### config.mk
export PLATFORM = asap7
export DESIGN_NAME = alarm_ctrl_57
export DESIGN_NICKNAME = d
export VERILOG_FILES = /design/src/rtl/alarm_pkg_57.sv /design/src/rtl/key_edge_57.sv /design/src/rtl/alarm_ctrl_57.sv
export SDC_FILE = /design/constraint.sdc
export NUM_CORES = 1
export LEC_CHECK = 0
export ABC_AREA = 1
export BUFFER_PORTS_ARGS = -buffer_cell BUFx4_ASAP7_75t_R
export CAP_MARGIN = 30
export CORE_MARGIN = 1.5
export CORE_UTILIZATION = 30
export CORNER = BC
export CTS_CLUSTER_SIZE = 30
export DETAILED_ROUTE_END_ITERATION = 12
export GPL_TIMING_DRIVEN = 0
export PLACE_DENSITY = 0.58
export RECOVER_POWER = 50
export SLEW_MARGIN = 15
export SYNTH_ARGS = -nofsm -noshare
export SYNTH_HDL_FRONTEND = slang
export SYNTH_SLANG_ARGS = --single-unit
### constraint.sdc
# times in ps, capacitances in fF
create_clock -name clk_50m_57 -period 240 [get_ports clk_50m_57]
set_input_delay 24 -clock clk_50m_57 [delete_from_list [all_inputs] [get_ports clk_50m_57]]
set_output_delay 24 -clock clk_50m_57 [all_outputs]
set_load 1 [all_outputs]
### src/rtl/alarm_pkg_57.sv
`default_nettype none
// ============================================================================
// Module      : alarm_pkg_57 (package)
// Description : Shared FSM state encoding and parameter defaults for the
//               alarm controller and its helpers.
// Revision    : 1.0 - initial release
// ============================================================================
package alarm_pkg_57;

  // Alarm controller states, explicit 2-bit encoding
  typedef enum logic [1:0] {
    ST_IDLE    = 2'd0,
    ST_ARMED   = 2'd1,
    ST_RINGING = 2'd2,
    ST_SNOOZE  = 2'd3
  } alarm_state_e;

  localparam int c_RING_SEC_DEF   = 60;
  localparam int c_SNOOZE_SEC_DEF = 300;
  localparam int c_MAX_SNOOZE_DEF = 3;
  localparam int c_BEEP_DIV_DEF   = 12_500_000;

  function automatic int max_int(input int a, input int b);
    return (a > b) ? a : b;
  endfunction

endpackage
`default_nettype wire

### src/rtl/key_edge_57.sv
`default_nettype none
// ============================================================================
// Module      : key_edge_57
// Description : Rising-edge detector for a debounced level key. A held key
//               produces a single one-cycle pulse.
// Ports       : clk  - clock
//               rst  - asynchronous active-high reset
//               key  - debounced key level
//               rise - one-cycle pulse on 0->1 transition of key
// Revision    : 1.0 - initial release
// ============================================================================
module key_edge_57 (
  input  logic clk,
  input  logic rst,
  input  logic key,
  output logic rise
);

  logic r_key_d;

  always_ff @(posedge clk or posedge rst) begin
    if (rst) begin
      r_key_d <= 1'b0;
    end else begin
      r_key_d <= key;
    end
  end

  assign rise = key & ~r_key_d;

endmodule
`default_nettype wire

### src/rtl/alarm_ctrl_57.sv
`default_nettype none
// ============================================================================
// Module      : alarm_ctrl_57
// Description : Alarm clock controller. Latches an alarm time, rings when the
//               current time matches on a second tick, supports stop and a
//               bounded number of snoozes, and drives a square-wave buzzer.
// Ports       : clk_50m_57       - system clock
//               rst_57           - asynchronous active-high reset
//               tick_1s_57       - one-cycle pulse per second
//               cur_*_57         - current time (sec/min/hour, binary)
//               set_*_57         - alarm time to latch
//               write_clock_e_57 - latch strobe for set_*_57 (level)
//               alarm_on_57      - alarm enable switch
//               key_stop_57      - stop key (debounced level)
//               key_snooze_57    - snooze key (debounced level)
//               ringing_57       - high while ringing
//               armed_57         - high while armed or snoozing
//               buzzer_57        - buzzer drive
//               snooze_cnt_57    - snoozes used in the current event
// Revision    : 1.0 - initial release
// ============================================================================
module alarm_ctrl_57
  import alarm_pkg_57::*;
#(
  parameter int RING_SEC   = c_RING_SEC_DEF,
  parameter int SNOOZE_SEC = c_SNOOZE_SEC_DEF,
  parameter int MAX_SNOOZE = c_MAX_SNOOZE_DEF,
  parameter int BEEP_DIV   = c_BEEP_DIV_DEF
) (
  input  logic       clk_50m_57,
  input  logic       rst_57,
  input  logic       tick_1s_57,
  input  logic [6:0] cur_sec_57,
  input  logic [6:0] cur_min_57,
  input  logic [6:0] cur_hour_57,
  input  logic [6:0] set_sec_57,
  input  logic [6:0] set_min_57,
  input  logic [6:0] set_hour_57,
  input  logic       write_clock_e_57,
  input  logic       alarm_on_57,
  input  logic       key_stop_57,
  input  logic       key_snooze_57,
  output logic       ringing_57,
  output logic       armed_57,
  output logic       buzzer_57,
  output logic [1:0] snooze_cnt_57
);

  localparam int c_SEC_W  = $clog2(max_int(RING_SEC, SNOOZE_SEC) + 1);
  localparam int c_BEEP_W = $clog2(BEEP_DIV + 1);

  localparam logic [c_SEC_W-1:0]  c_RING_LAST   = c_SEC_W'(RING_SEC - 1);
  localparam logic [c_SEC_W-1:0]  c_SNOOZE_LAST = c_SEC_W'(SNOOZE_SEC - 1);
  localparam logic [c_BEEP_W-1:0] c_BEEP_LAST   = c_BEEP_W'(BEEP_DIV - 1);
  localparam logic [1:0]          c_MAX_SNZ     = 2'(MAX_SNOOZE);

  alarm_state_e        r_state;
  alarm_state_e        w_state_nxt;
  logic [6:0]          r_alm_sec;
  logic [6:0]          r_alm_min;
  logic [6:0]          r_alm_hour;
  logic [c_SEC_W-1:0]  r_sec_cnt;
  logic [c_BEEP_W-1:0] r_beep_cnt;
  logic                r_toggle;
  logic [1:0]          r_snooze_cnt;
  logic [1:0]          w_snz_nxt;
  logic                w_sec_inc;
  logic                w_stop_rise;
  logic                w_snz_rise;
  logic                w_time_match;

  key_edge_57 u_stop_edge (
    .clk  (clk_50m_57),
    .rst  (rst_57),
    .key  (key_stop_57),
    .rise (w_stop_rise)
  );

  key_edge_57 u_snooze_edge (
    .clk  (clk_50m_57),
    .rst  (rst_57),
    .key  (key_snooze_57),
    .rise (w_snz_rise)
  );

  assign w_time_match = (cur_sec_57 == r_alm_sec) &&
                        (cur_min_57 == r_alm_min) &&
                        (cur_hour_57 == r_alm_hour);

  // Alarm time latch, independent of the FSM state
  always_ff @(posedge clk_50m_57 or posedge rst_57) begin
    if (rst_57) begin
      r_alm_sec  <= 7'd0;
      r_alm_min  <= 7'd0;
      r_alm_hour <= 7'd0;
    end else if (write_clock_e_57) begin
      r_alm_sec  <= set_sec_57;
      r_alm_min  <= set_min_57;
      r_alm_hour <= set_hour_57;
    end
  end

  // Next-state logic. Within RINGING: stop beats snooze, and a snooze at the
  // limit falls through so the timeout still applies in that cycle.
  always_comb begin
    w_state_nxt = r_state;
    w_snz_nxt   = r_snooze_cnt;
    w_sec_inc   = 1'b0;
    case (r_state)
      ST_IDLE: begin
        if (alarm_on_57) w_state_nxt = ST_ARMED;
      end
      ST_ARMED: begin
        if (tick_1s_57 && w_time_match) begin
          w_state_nxt = ST_RINGING;
          w_snz_nxt   = 2'd0;
        end
      end
      ST_RINGING: begin
        if (w_stop_rise) begin
          w_state_nxt = ST_ARMED;
          w_snz_nxt   = 2'd0;
        end else if (w_snz_rise && (r_snooze_cnt < c_MAX_SNZ)) begin
          w_state_nxt = ST_SNOOZE;
          w_snz_nxt   = r_snooze_cnt + 2'd1;
        end else if (tick_1s_57) begin
          if (r_sec_cnt == c_RING_LAST) begin
            w_state_nxt = ST_ARMED;
            w_snz_nxt   = 2'd0;
          end else begin
            w_sec_inc = 1'b1;
          end
        end
      end
      ST_SNOOZE: begin
        if (w_stop_rise) begin
          w_state_nxt = ST_ARMED;
          w_snz_nxt   = 2'd0;
        end else if (tick_1s_57) begin
          if (r_sec_cnt == c_SNOOZE_LAST) begin
            w_state_nxt = ST_RINGING;
          end else begin
            w_sec_inc = 1'b1;
          end
        end
      end
      default: w_state_nxt = ST_IDLE;
    endcase
    // Disabling the alarm overrides everything else
    if (!alarm_on_57) w_state_nxt = ST_IDLE;
  end

  // State, second counter and snooze count
  always_ff @(posedge clk_50m_57 or posedge rst_57) begin
    if (rst_57) begin
      r_state      <= ST_IDLE;
      r_sec_cnt    <= '0;
      r_snooze_cnt <= 2'd0;
    end else begin
      r_state      <= w_state_nxt;
      r_snooze_cnt <= w_snz_nxt;
      if (w_state_nxt != r_state) begin
        r_sec_cnt <= '0;
      end else if (w_sec_inc) begin
        r_sec_cnt <= r_sec_cnt + 1'b1;
      end
    end
  end

  // Buzzer divider: starts high on RINGING entry, flips every BEEP_DIV cycles
  always_ff @(posedge clk_50m_57 or posedge rst_57) begin
    if (rst_57) begin
      r_beep_cnt <= '0;
      r_toggle   <= 1'b0;
    end else if ((w_state_nxt == ST_RINGING) && (r_state != ST_RINGING)) begin
      r_beep_cnt <= '0;
      r_toggle   <= 1'b1;
    end else if (r_state == ST_RINGING) begin
      if (r_beep_cnt == c_BEEP_LAST) begin
        r_beep_cnt <= '0;
        r_toggle   <= ~r_toggle;
      end else begin
        r_beep_cnt <= r_beep_cnt + 1'b1;
      end
    end else begin
      r_beep_cnt <= '0;
      r_toggle   <= 1'b0;
    end
  end

  // Outputs decode the state register directly, so an asynchronous reset
  // silences them without waiting for a clock edge.
  assign ringing_57    = (r_state == ST_RINGING);
  assign armed_57      = (r_state == ST_ARMED) || (r_state == ST_SNOOZE);
  assign buzzer_57     = r_toggle & ringing_57;
  assign snooze_cnt_57 = r_snooze_cnt;

endmodule
`default_nettype wire

==> results of run 1 <==
==> cell families (layout without fill, tap and decap cells) <==
| family | count (synthesis) | after routing | synth area share |
|---|---|---|---|
| AO/OA/AOI/OAI | 65 | 65 | 0.122 |
| XOR/XNOR | 28 | 28 | 0.0834 |
| buffers and inverters | 60 | 171 | 0.0571 |
| flip-flops | 61 | 61 | 0.429 |
| other | 1 | 61 | 0.000812 |
| AND/OR/NAND/NOR | 170 | 170 | 0.307 |
==> per-stage QoR <==
stage,hold slack (ps),TNS (ps)
floorplan,14.0,0
global placement,31.0,-136
detailed placement,31.0,-177
CTS,1.16,0
global route,1.34,-0.312
finish,3.68,0
==> final cells by class <==
cell class	instances	area, um^2
well taps	98	2.86
multi-input cells	263	27.7
plain buffers	8	0.656
repair buffers	95	8.73
fillers	878	106
clock inverters	4	0.335
inverters	52	2.43
tie cells	61	2.67
clock buffers	12	1.56
flip-flops and latches	61	23.1
==> worst max-delay path, delay by kind of cell, from the launching register on <==
kind / cells / cell delay (ps)
flops: 1 / 46
simple gates: 8 / 153
buf+inv: 2 / 18
==> synth_stat cells (10+ instances only) <==
library cell | n | area share
INVx1 | 44 | 0.036
NAND2x1 | 46 | 0.075
AOI21x1 | 12 | 0.026
DFFASRHQNx1 | 61 | 0.43
AND3x1 | 20 | 0.032
NAND3x1 | 10 | 0.030
XOR2x2 | 13 | 0.039
OAI21x1 | 15 | 0.032
NOR2x1 | 65 | 0.11
XNOR2x2 | 15 | 0.045
AO21x1 | 33 | 0.054
==> state kept, by name, indices dropped and copies added, names as in the netlist <==
register               cells
snooze_cnt_57              2
r_sec_cnt                  9
r_alm_sec                  7
r_alm_hour                 7
u_snooze_edge.r_key_d      1
u_stop_edge.r_key_d        1
r_alm_min                  7
r_toggle                   1
r_beep_cnt                24
r_state                    2
==> per-layer routing <==
layer  wire length, um  vias up  global-route usage
M1                   -     1487                   -
M2                 408     2075               0.104
M3                 477      108              0.0903
M5                  31        0              0.0152
M4                  71       38              0.0203
M6                   0        0                   0
M7                   0        -                   0
==> placed cells by master, fill, tap and decap left out, drive strengths merged, types with 4 or more instances in the layout <==
cell type / instances
AND2: 9
AND3: 20
AND4: 6
AO21: 33
AOI21: 12
BUF: 115
DFFASRHQN: 61
INV: 56
NAND2: 51
NAND3: 10
NOR2: 68
OA21: 4
OAI21: 15
TIEHI: 61
XNOR2: 15
XOR2: 13
==> where the power goes <==
group | switching [uW] | leakage (uW) | internal (uW)
logic | 68.0 | 0.0280 | 83.9
clock network | 152 | 0.00154 | 174
registers | 11.3 | 0.00646 | 257
==> how the worst max path moves through the flow <==
stage,depth (start not counted),to,from,slack [ps]
6_report,10,r_beep_cnt[15],r_beep_cnt[0],7
5_1_grt,12,r_beep_cnt[14],r_beep_cnt[0],-0.3
4_1_cts,12,r_beep_cnt[21],r_beep_cnt[0],1
3_5_place_dp,11,r_sec_cnt[5],r_state[1],-17
3_3_place_gp,11,r_sec_cnt[4],r_state[1],-14
2_1_floorplan,11,r_sec_cnt[0],r_state[1],5
==> repair_timing <==
item | 4_1_cts | 5_1_grt
cloned | 0 | 0
gates resized for setup | 2 | 0
hold buffers | 27 | 1
setup endpoints to repair | 17 | 11
setup buffers | 7 | 7
endpoints found under the hold margin | 36 | 1
pin swaps | 4 | 6
==> reports/qor.yml, run 1 <==
logic_synthesis:
  synth_ff_type: "DFFASRHQNx1"
  syn-cell-area_um2: 53.8
  ys_ff_latch: 61
  synth-warning-count: 1
  synthesis.instances: 385
  synth-seq-area-share: 0.429
  synth_cell_types: 28
  async_reset_ff_frac: 1.00
  avgSynthCellArea_um2: 0.140
min_path:
  hp-start: "write_clock_e_57"
  holdCritPathClass: "input pin to flop"
  hold-path-endpoint: "r_alm_min[6]"
  hold_depth: 3
global_route:
  grt.overflow.total: 0
  grt_max_degree: 27
  grt_pass1_wl_um: 1660
  grt_usage: 0.0470
  grt_pass1_vias: 3572
floorplanning:
  die-area_um2: 269
  core_um2: 176
  die_w_um: 16.4
  row_count: 49
  pin_count: 54
  start_util: 0.305
  die_y_um: 16.4
critical_path:
  cpMaxStageDelayCell: "DFFASRHQNx1"
  slowest_delay_ps: 46
  r2r_start: "r_beep_cnt[0]"
  end_kind: "flop"
  crit_top_cell: "NOR2x1"
  worstPathRequired_ps: 272
  r2r-end: "r_beep_cnt[15]"
  regToRegSetupSlack_ps: 7
  critical_path.cell_chain: "NOR2x1 -> INVx2 -> OR3x2 -> NOR2x1 -> NAND2x1 -> NOR2x1 -> AND4x2 -> INVx2 -> NAND2x1 -> AND3x1"
  reg2regPathDepth: 10
  crit_path_start_kind: "flop"
  critical_path_arrival_ps: 265
  worstSetupPathType: "flop to flop"
  crit_fanout: 4
job:
  maxCapViolCount: 0
outcome:
  run_status: "finished clean"
placed_design:
  gp_congestion: 0.509
  detailedPlacementHpwl_um: 777
  post-place-ws_ps: -17.1
  io_buffers: 51
  place_area_um2: 65.2
  dp.cells: 596
routing:
  drt_iter0_drc: 118
  drt.antenna.violating_nets: 0
  drtPass1Iterations: 2
  wl_um: 988
  vias_per_cell: 5.67
  remaining_drc_errors: 0
  vias: 3708
  wire_per_inst_um: 1.51
finish:
  drive_gt1_frac: 0.324
  stdcell_area_um2: 70.1
  antennaDiodeCount: 0
  fin_nets: 600
  utilization: 0.397
  areaGrowthSynthToFinish_pct: 30.2
  fin_cells: 654
power_and_ir_drop:
  finalPower_uw: 746
  p_per_area_mw_per_mm2: 10600
  power.leakage_uw: 0.0360
  peakVddDrop_mv: 3.92
clock_network:
  clk_latency_ps: 47
  numCtsBuffers: 9
  cts_root_buf: "BUFx4"
  cts_tree: "done"
  cts_num_sinks: 61
  htreeDepth: 3
  path_clk_slew_ps: 17
  cts_buffer_depth: 2
timing:
  setup_violations: 0
  clock-skew-final_ps: 3.62
  max_freq_mhz: 4290
  layout_setup_ws_ps: 6.63
  min_period_ps: 233
  slew_viol_final: 0
  hold_viol: 0
  max_slew_margin: 0.711
  fin_crit_sh: 0.972
  tightest_slew_ps: 92.3
(Power assumes the default switching activity.)
==> inputs of run 2 (changes only) <==
CORE_ASPECT_RATIO = 1.1   (was default)
==> run 2 against run 1 <==
Critical path depth up 2. Register-to-register slack improved by 2 ps. Sequential cell count unchanged. Count of clock-buffer cells in the layout up 2. Sequential share of layout area increased by 0.096 points. Routed wire length up 0.10%. Sequential power is essentially flat. Setup slack improved by 2.5 ps. Global-route usage up 0.11 points.
==> reports/qor.yml, run 2 (same netlist as run 1, synthesis figures left out) <==
critical_path:
  critical_path_arrival_ps: 263
  end_kind: "flop"
  slowest_delay_ps: 45
  path_buf_inv: 2
  worstPathRequired_ps: 272
  crit_fanout: 4
  cpMaxStageDelayCell: "DFFASRHQNx1"
  critical_path.cell_chain: "NOR2x1 -> INVx2 -> OR3x2 -> NOR2x1 -> NAND2x1 -> NOR2x1 -> NAND2x2 -> INVx3 -> NAND2x2 -> NOR2x1 -> AO21x1 -> NOR2x1"
  crit_top_cell: "NOR2x1"
  crit_family: "simple AND/OR/NAND/NOR gates"
  crit_path_start_kind: "flop"
  worstSetupPathType: "flop to flop"
timing:
  rsz0062_at_grt: "no"
  slew_viol_final: 0
  hold_viol: 0
  max_freq_mhz: 4330
  fin_crit_sh: 0.962
  clock-skew-final_ps: 2.85
  setup_violations: 0
  min_period_ps: 231
  finalSetupTns_ps: 0
  max_slew_margin: 0.461
  tightest_slew_ps: 172
placed_design:
  gp_congestion: 0.537
  dp.cells: 599
  detailedPlacementHpwl_um: 774
  place_area_um2: 65.0
  io_buffers: 51
finish:
  final_cell_mix: "NOR2x1 (65), DFFASRHQNx1 (61), TIEHIx1 (61)"
  nFillCells: 865
  regArea_um2: 23.1
  layout.cells.most_common: "NOR2x1"
  largest_reg_flops: 24
  stdcell_area_um2: 69.9
  fin_nets: 596
  utilization: 0.398
  multiInputGateArea_um2: 27.7
  top_regs: "r_beep_cnt x24, r_sec_cnt x9"
  areaGrowthSynthToFinish_pct: 29.8
  top_register: "r_beep_cnt"
  fin_cells: 654
  drive_gt1_frac: 0.321
  antennaDiodeCount: 0
global_route:
  grt_max_degree: 36
  grt_pass1_vias: 3625
  grt_usage: 0.0481
  grt_pass1_wl_um: 1690
  grt.overflow.total: 0
floorplanning:
  start_util: 0.307
  die_w_um: 15.8
  core_um2: 175
  die_y_um: 17.1
  row_count: 51
  pin_count: 54
  die-area_um2: 269
clock_network:
  clk_latency_ps: 46
  path_clk_slew_ps: 15
  cts_root_buf: "BUFx4"
  cts_num_sinks: 61
  cts_buffer_depth: 2
  cts_tree: "done"
  htreeDepth: 3
  numCtsBuffers: 9
power_and_ir_drop:
  power.leakage_uw: 0.0358
  p_per_area_mw_per_mm2: 10600
  peakVddDrop_mv: 2.71
routing:
  drt_iter0_drc: 84
  remaining_drc_errors: 0
  wl_um: 989
  wire_per_inst_um: 1.51
  vias: 3644
  drt.antenna.violating_nets: 0
  drtPass1Iterations: 4
  vias_per_cell: 5.57
min_path:
  holdCritPathClass: "input pin to flop"
outcome:
  run_status: "finished clean"
job:
  maxCapViolCount: 0
-- run 2: worst paths after layout --
path	to	from	slack [ps]	depth (start not counted)
max reg2reg	r_beep_cnt[21]	r_beep_cnt[1]	9	12
min	r_alm_min[6]	write_clock_e_57	4	3
min in group asynchronous	r_beep_cnt[12]	rst_57	25	2
min reg2reg	r_beep_cnt[18]	r_beep_cnt[18]	40	1
max in group asynchronous	r_sec_cnt[5]	rst_57	111	3
max	r_beep_cnt[21]	r_beep_cnt[1]	9	12
-- run 2: metrics by stage --
stage	hold slack (ps)	total power, uW	setup WS (ps)
2_1_floorplan	14.0	375	5.48
3_3_place_gp	31.0	413	-13.3
3_5_place_dp	31.0	415	-15.5
4_1_cts	1.21	753	3.05
5_1_grt	2.21	770	0.605
6_report	3.70	742	9.12
-- run 2: what timing repair did --
| item | in CTS | in global routing |
|---|---|---|
| pin swaps | 3 | 6 |
| endpoints found under the setup margin | 17 | 16 |
| setup buffers | 6 | 7 |
| resized for setup | 2 | 2 |
| hold endpoints to repair | 24 | 0 |
| hold buffers | 26 | 0 |
-- run 2: worst register-to-register path: stages, from the launching register on --
cell and delay, ps:
DFFASRHQNx1 45, NOR2x1 15, INVx2 10, OR3x2 17, NOR2x1 11, NAND2x1 15
NOR2x1 17, NAND2x2 20, INVx3 11, NAND2x2 16, NOR2x1 14, AO21x1 19
NOR2x1 8
-- run 2: cell type report --
| cell class | instances | share of cell area |
|---|---|---|
| clock inverter | 2 | 0.00229 |
| timing repair buffer | 91 | 0.120 |
| clock buffer | 14 | 0.0250 |
| inverter | 52 | 0.0353 |
| sequential | 61 | 0.331 |
| buffer | 8 | 0.00939 |
| tap | 102 | 0.0426 |
| tie | 61 | 0.0382 |
| multi-input combinational | 263 | 0.397 |
-- run 2: where the power goes --
part	internal (uW)	switching, uW	leakage, uW
registers	257	11.5	0.00646
logic	81.7	67.2	0.0278
clock network	183	142	0.00153
-- run 2: per-layer routing --
layer | GRT usage | wire, um
M4 | 0.0191 | 73
M7 | 0 | 0
M3 | 0.0946 | 475
M5 | 0.0177 | 40
M6 | 0 | 0
M2 | 0.104 | 399
==> inputs of run 3 (changes only) <==
CORE_MARGIN = default   (was 1.5)
==> run 3 against run 2 <==
Clock skew grew 0.39 ps. Utilization grew 0.12 points. Sequential share of layout area shrank 0.096 points. Count of clock-buffer cells in the layout grew 1. Sequential power is essentially flat. First-iteration DRC count grew 15%. Global-route usage grew 0.49 points. Sequential cell count is the same. Power grew 5.7%. Hold slack lost 0.10 ps. Fmax shrank 0.61%. Critical endpoint unchanged. Largest power group unchanged. Highest routed layer unchanged.
==> reports/qor.yml, run 3 (same netlist as run 1, synthesis figures left out) <==
floorplanning:
  die_w_um: 14.8
  pin_count: 54
  die_y_um: 16.1
  row_count: 51
  die-area_um2: 237
  core_um2: 175
  start_util: 0.307
timing:
  finalSetupTns_ps: 0
  hold_viol: 0
  setup_violations: 0
  min_period_ps: 232
  clock-skew-final_ps: 3.24
  slew_viol_final: 0
  fin_crit_sh: 0.968
  tightest_slew_ps: 174
  max_slew_margin: 0.458
  whs_ps: 3.60
  layout_setup_ws_ps: 7.70
  max_freq_mhz: 4300
clock_network:
  clk_latency_ps: 46
  htreeDepth: 3
  cts_buffer_depth: 2
  cts_root_buf: "BUFx4"
  numCtsBuffers: 9
  cts_num_sinks: 61
  path_clk_slew_ps: 15
  cts_tree: "done"
routing:
  vias: 3670
  vias_per_cell: 5.62
  drt_iter0_drc: 97
  remaining_drc_errors: 0
  wire_per_inst_um: 1.46
  drtPass1Iterations: 4
  drt.antenna.violating_nets: 0
  wl_um: 956
critical_path:
  end_kind: "flop"
  cpMaxStageDelayCell: "DFFASRHQNx1"
  setup.worst_path.start: "r_beep_cnt[1]"
  r2r-end: "r_beep_cnt[21]"
  critical_path.cell_chain: "NOR2x1 -> INVx2 -> OR3x2 -> NOR2x1 -> NAND2x1 -> NOR2x1 -> NAND2x2 -> INVx2 -> NAND2x2 -> NOR2x1 -> AO21x1 -> NOR2x1"
  reg2regPathDepth: 12
  worstSetupPathType: "flop to flop"
  critical_path_arrival_ps: 264
  crit_path_start_kind: "flop"
  crit_fanout: 3
  regToRegSetupSlack_ps: 8
  r2r_start: "r_beep_cnt[1]"
  crit_top_cell: "NOR2x1"
  slowest_delay_ps: 45
  crit_end: "r_beep_cnt[21]"
  worstPathRequired_ps: 272
finish:
  layout.cells.most_common: "NOR2x1"
  top_register: "r_beep_cnt"
  stdcell_area_um2: 70.1
  top_regs: "r_beep_cnt x24, r_sec_cnt x9"
  regArea_um2: 23.1
  largest_reg_flops: 24
  multiInputGateArea_um2: 27.7
  nFillCells: 893
  final_cell_mix: "NOR2x1 (65), DFFASRHQNx1 (61), TIEHIx1 (61)"
  areaGrowthSynthToFinish_pct: 30.2
  antennaDiodeCount: 0
  drive_gt1_frac: 0.318
  fin_nets: 595
  utilization: 0.399
placed_design:
  io_buffers: 51
  post-place-ws_ps: -14.6
  place_area_um2: 65.0
  gp_congestion: 0.562
  detailedPlacementHpwl_um: 733
job:
  maxCapViolCount: 0
global_route:
  grt_usage: 0.0530
  top_usage_layer: "M2"
  m3_usage: 0.104
  grt.overflow.total: 0
  grt_pass1_vias: 3604
  grt.m4_usage: 0.0199
  grt_pass1_wl_um: 1630
  m2_usage: 0.114
  grt_max_degree: 36
power_and_ir_drop:
  p_per_area_mw_per_mm2: 11200
  power.leakage_uw: 0.0361
  peakVddDrop_mv: 2.89
outcome:
  run_status: "finished clean"
min_path:
  holdCritPathClass: "input pin to flop"
  hp-start: "write_clock_e_57"
==> run 3: cell count changes in the layout (fill, tap and decap cells not counted), sizes merged <==
cell | previous run | this run
INV | 54 | 53
==> run 3: layout make-up <==
type | instances | area share
Tap cell | 102 | 0.0424
Timing Repair Buffer | 90 | 0.119
Buffer | 8 | 0.00936
Sequential cell | 61 | 0.330
Inverter | 52 | 0.0347
Multi-Input combinational cell | 263 | 0.396
Tie cell | 61 | 0.0381
Clock buffer | 15 | 0.0300
Clock inverter | 1 | 0.00104
==> run 3: metal layers <==
layer	vias up	wire, um
M5	0	40
M6	0	0
M3	139	466
M1	1477	-
M2	2017	377
M7	-	0
M4	37	73
==> run 3: power by group <==
| group | total [uW] | internal, uW | switching, uW |
|---|---|---|---|
| logic | 149 | 81.7 | 66.9 |
| registers | 269 | 257 | 11.5 |
| clock network | 367 | 227 | 141 |
==> run 3: critical path: cells and delay by family (launching register included) <==
family,cells,cell delay (ps)
AOI/OAI and AO/OA,1,19
buffers and inverters,2,21
DFF,1,45
and+or+nand+nor,9,131
==> run 3: how the worst min path moves through the flow <==
stage	end	slack, ps	cells past startpoint
floorplan	u_snooze_edge.r_key_d	14	0
finish	r_alm_min[6]	4	3
detailed placement	u_snooze_edge.r_key_d	31	1
global placement	u_snooze_edge.r_key_d	31	1
CTS	r_alm_min[6]	2	3
global route	r_alm_sec[6]	2	3
==> run 3: what timing repair did <==
item / CTS / global route
endpoints found under the hold margin: 24 / 0
pin swaps: 3 / 5
hold buffers: 26 / 0
gates resized for setup: 2 / 0
setup buffers: 6 / 6
setup endpoints to repair: 17 / 17
==> run 3: through the flow <==
stage	instances	power (uW)
3_5_place_dp	599	415
5_1_grt	653	811
4_1_cts	647	794
2_1_floorplan	445	375
3_3_place_gp	598	413
6_report	653	785
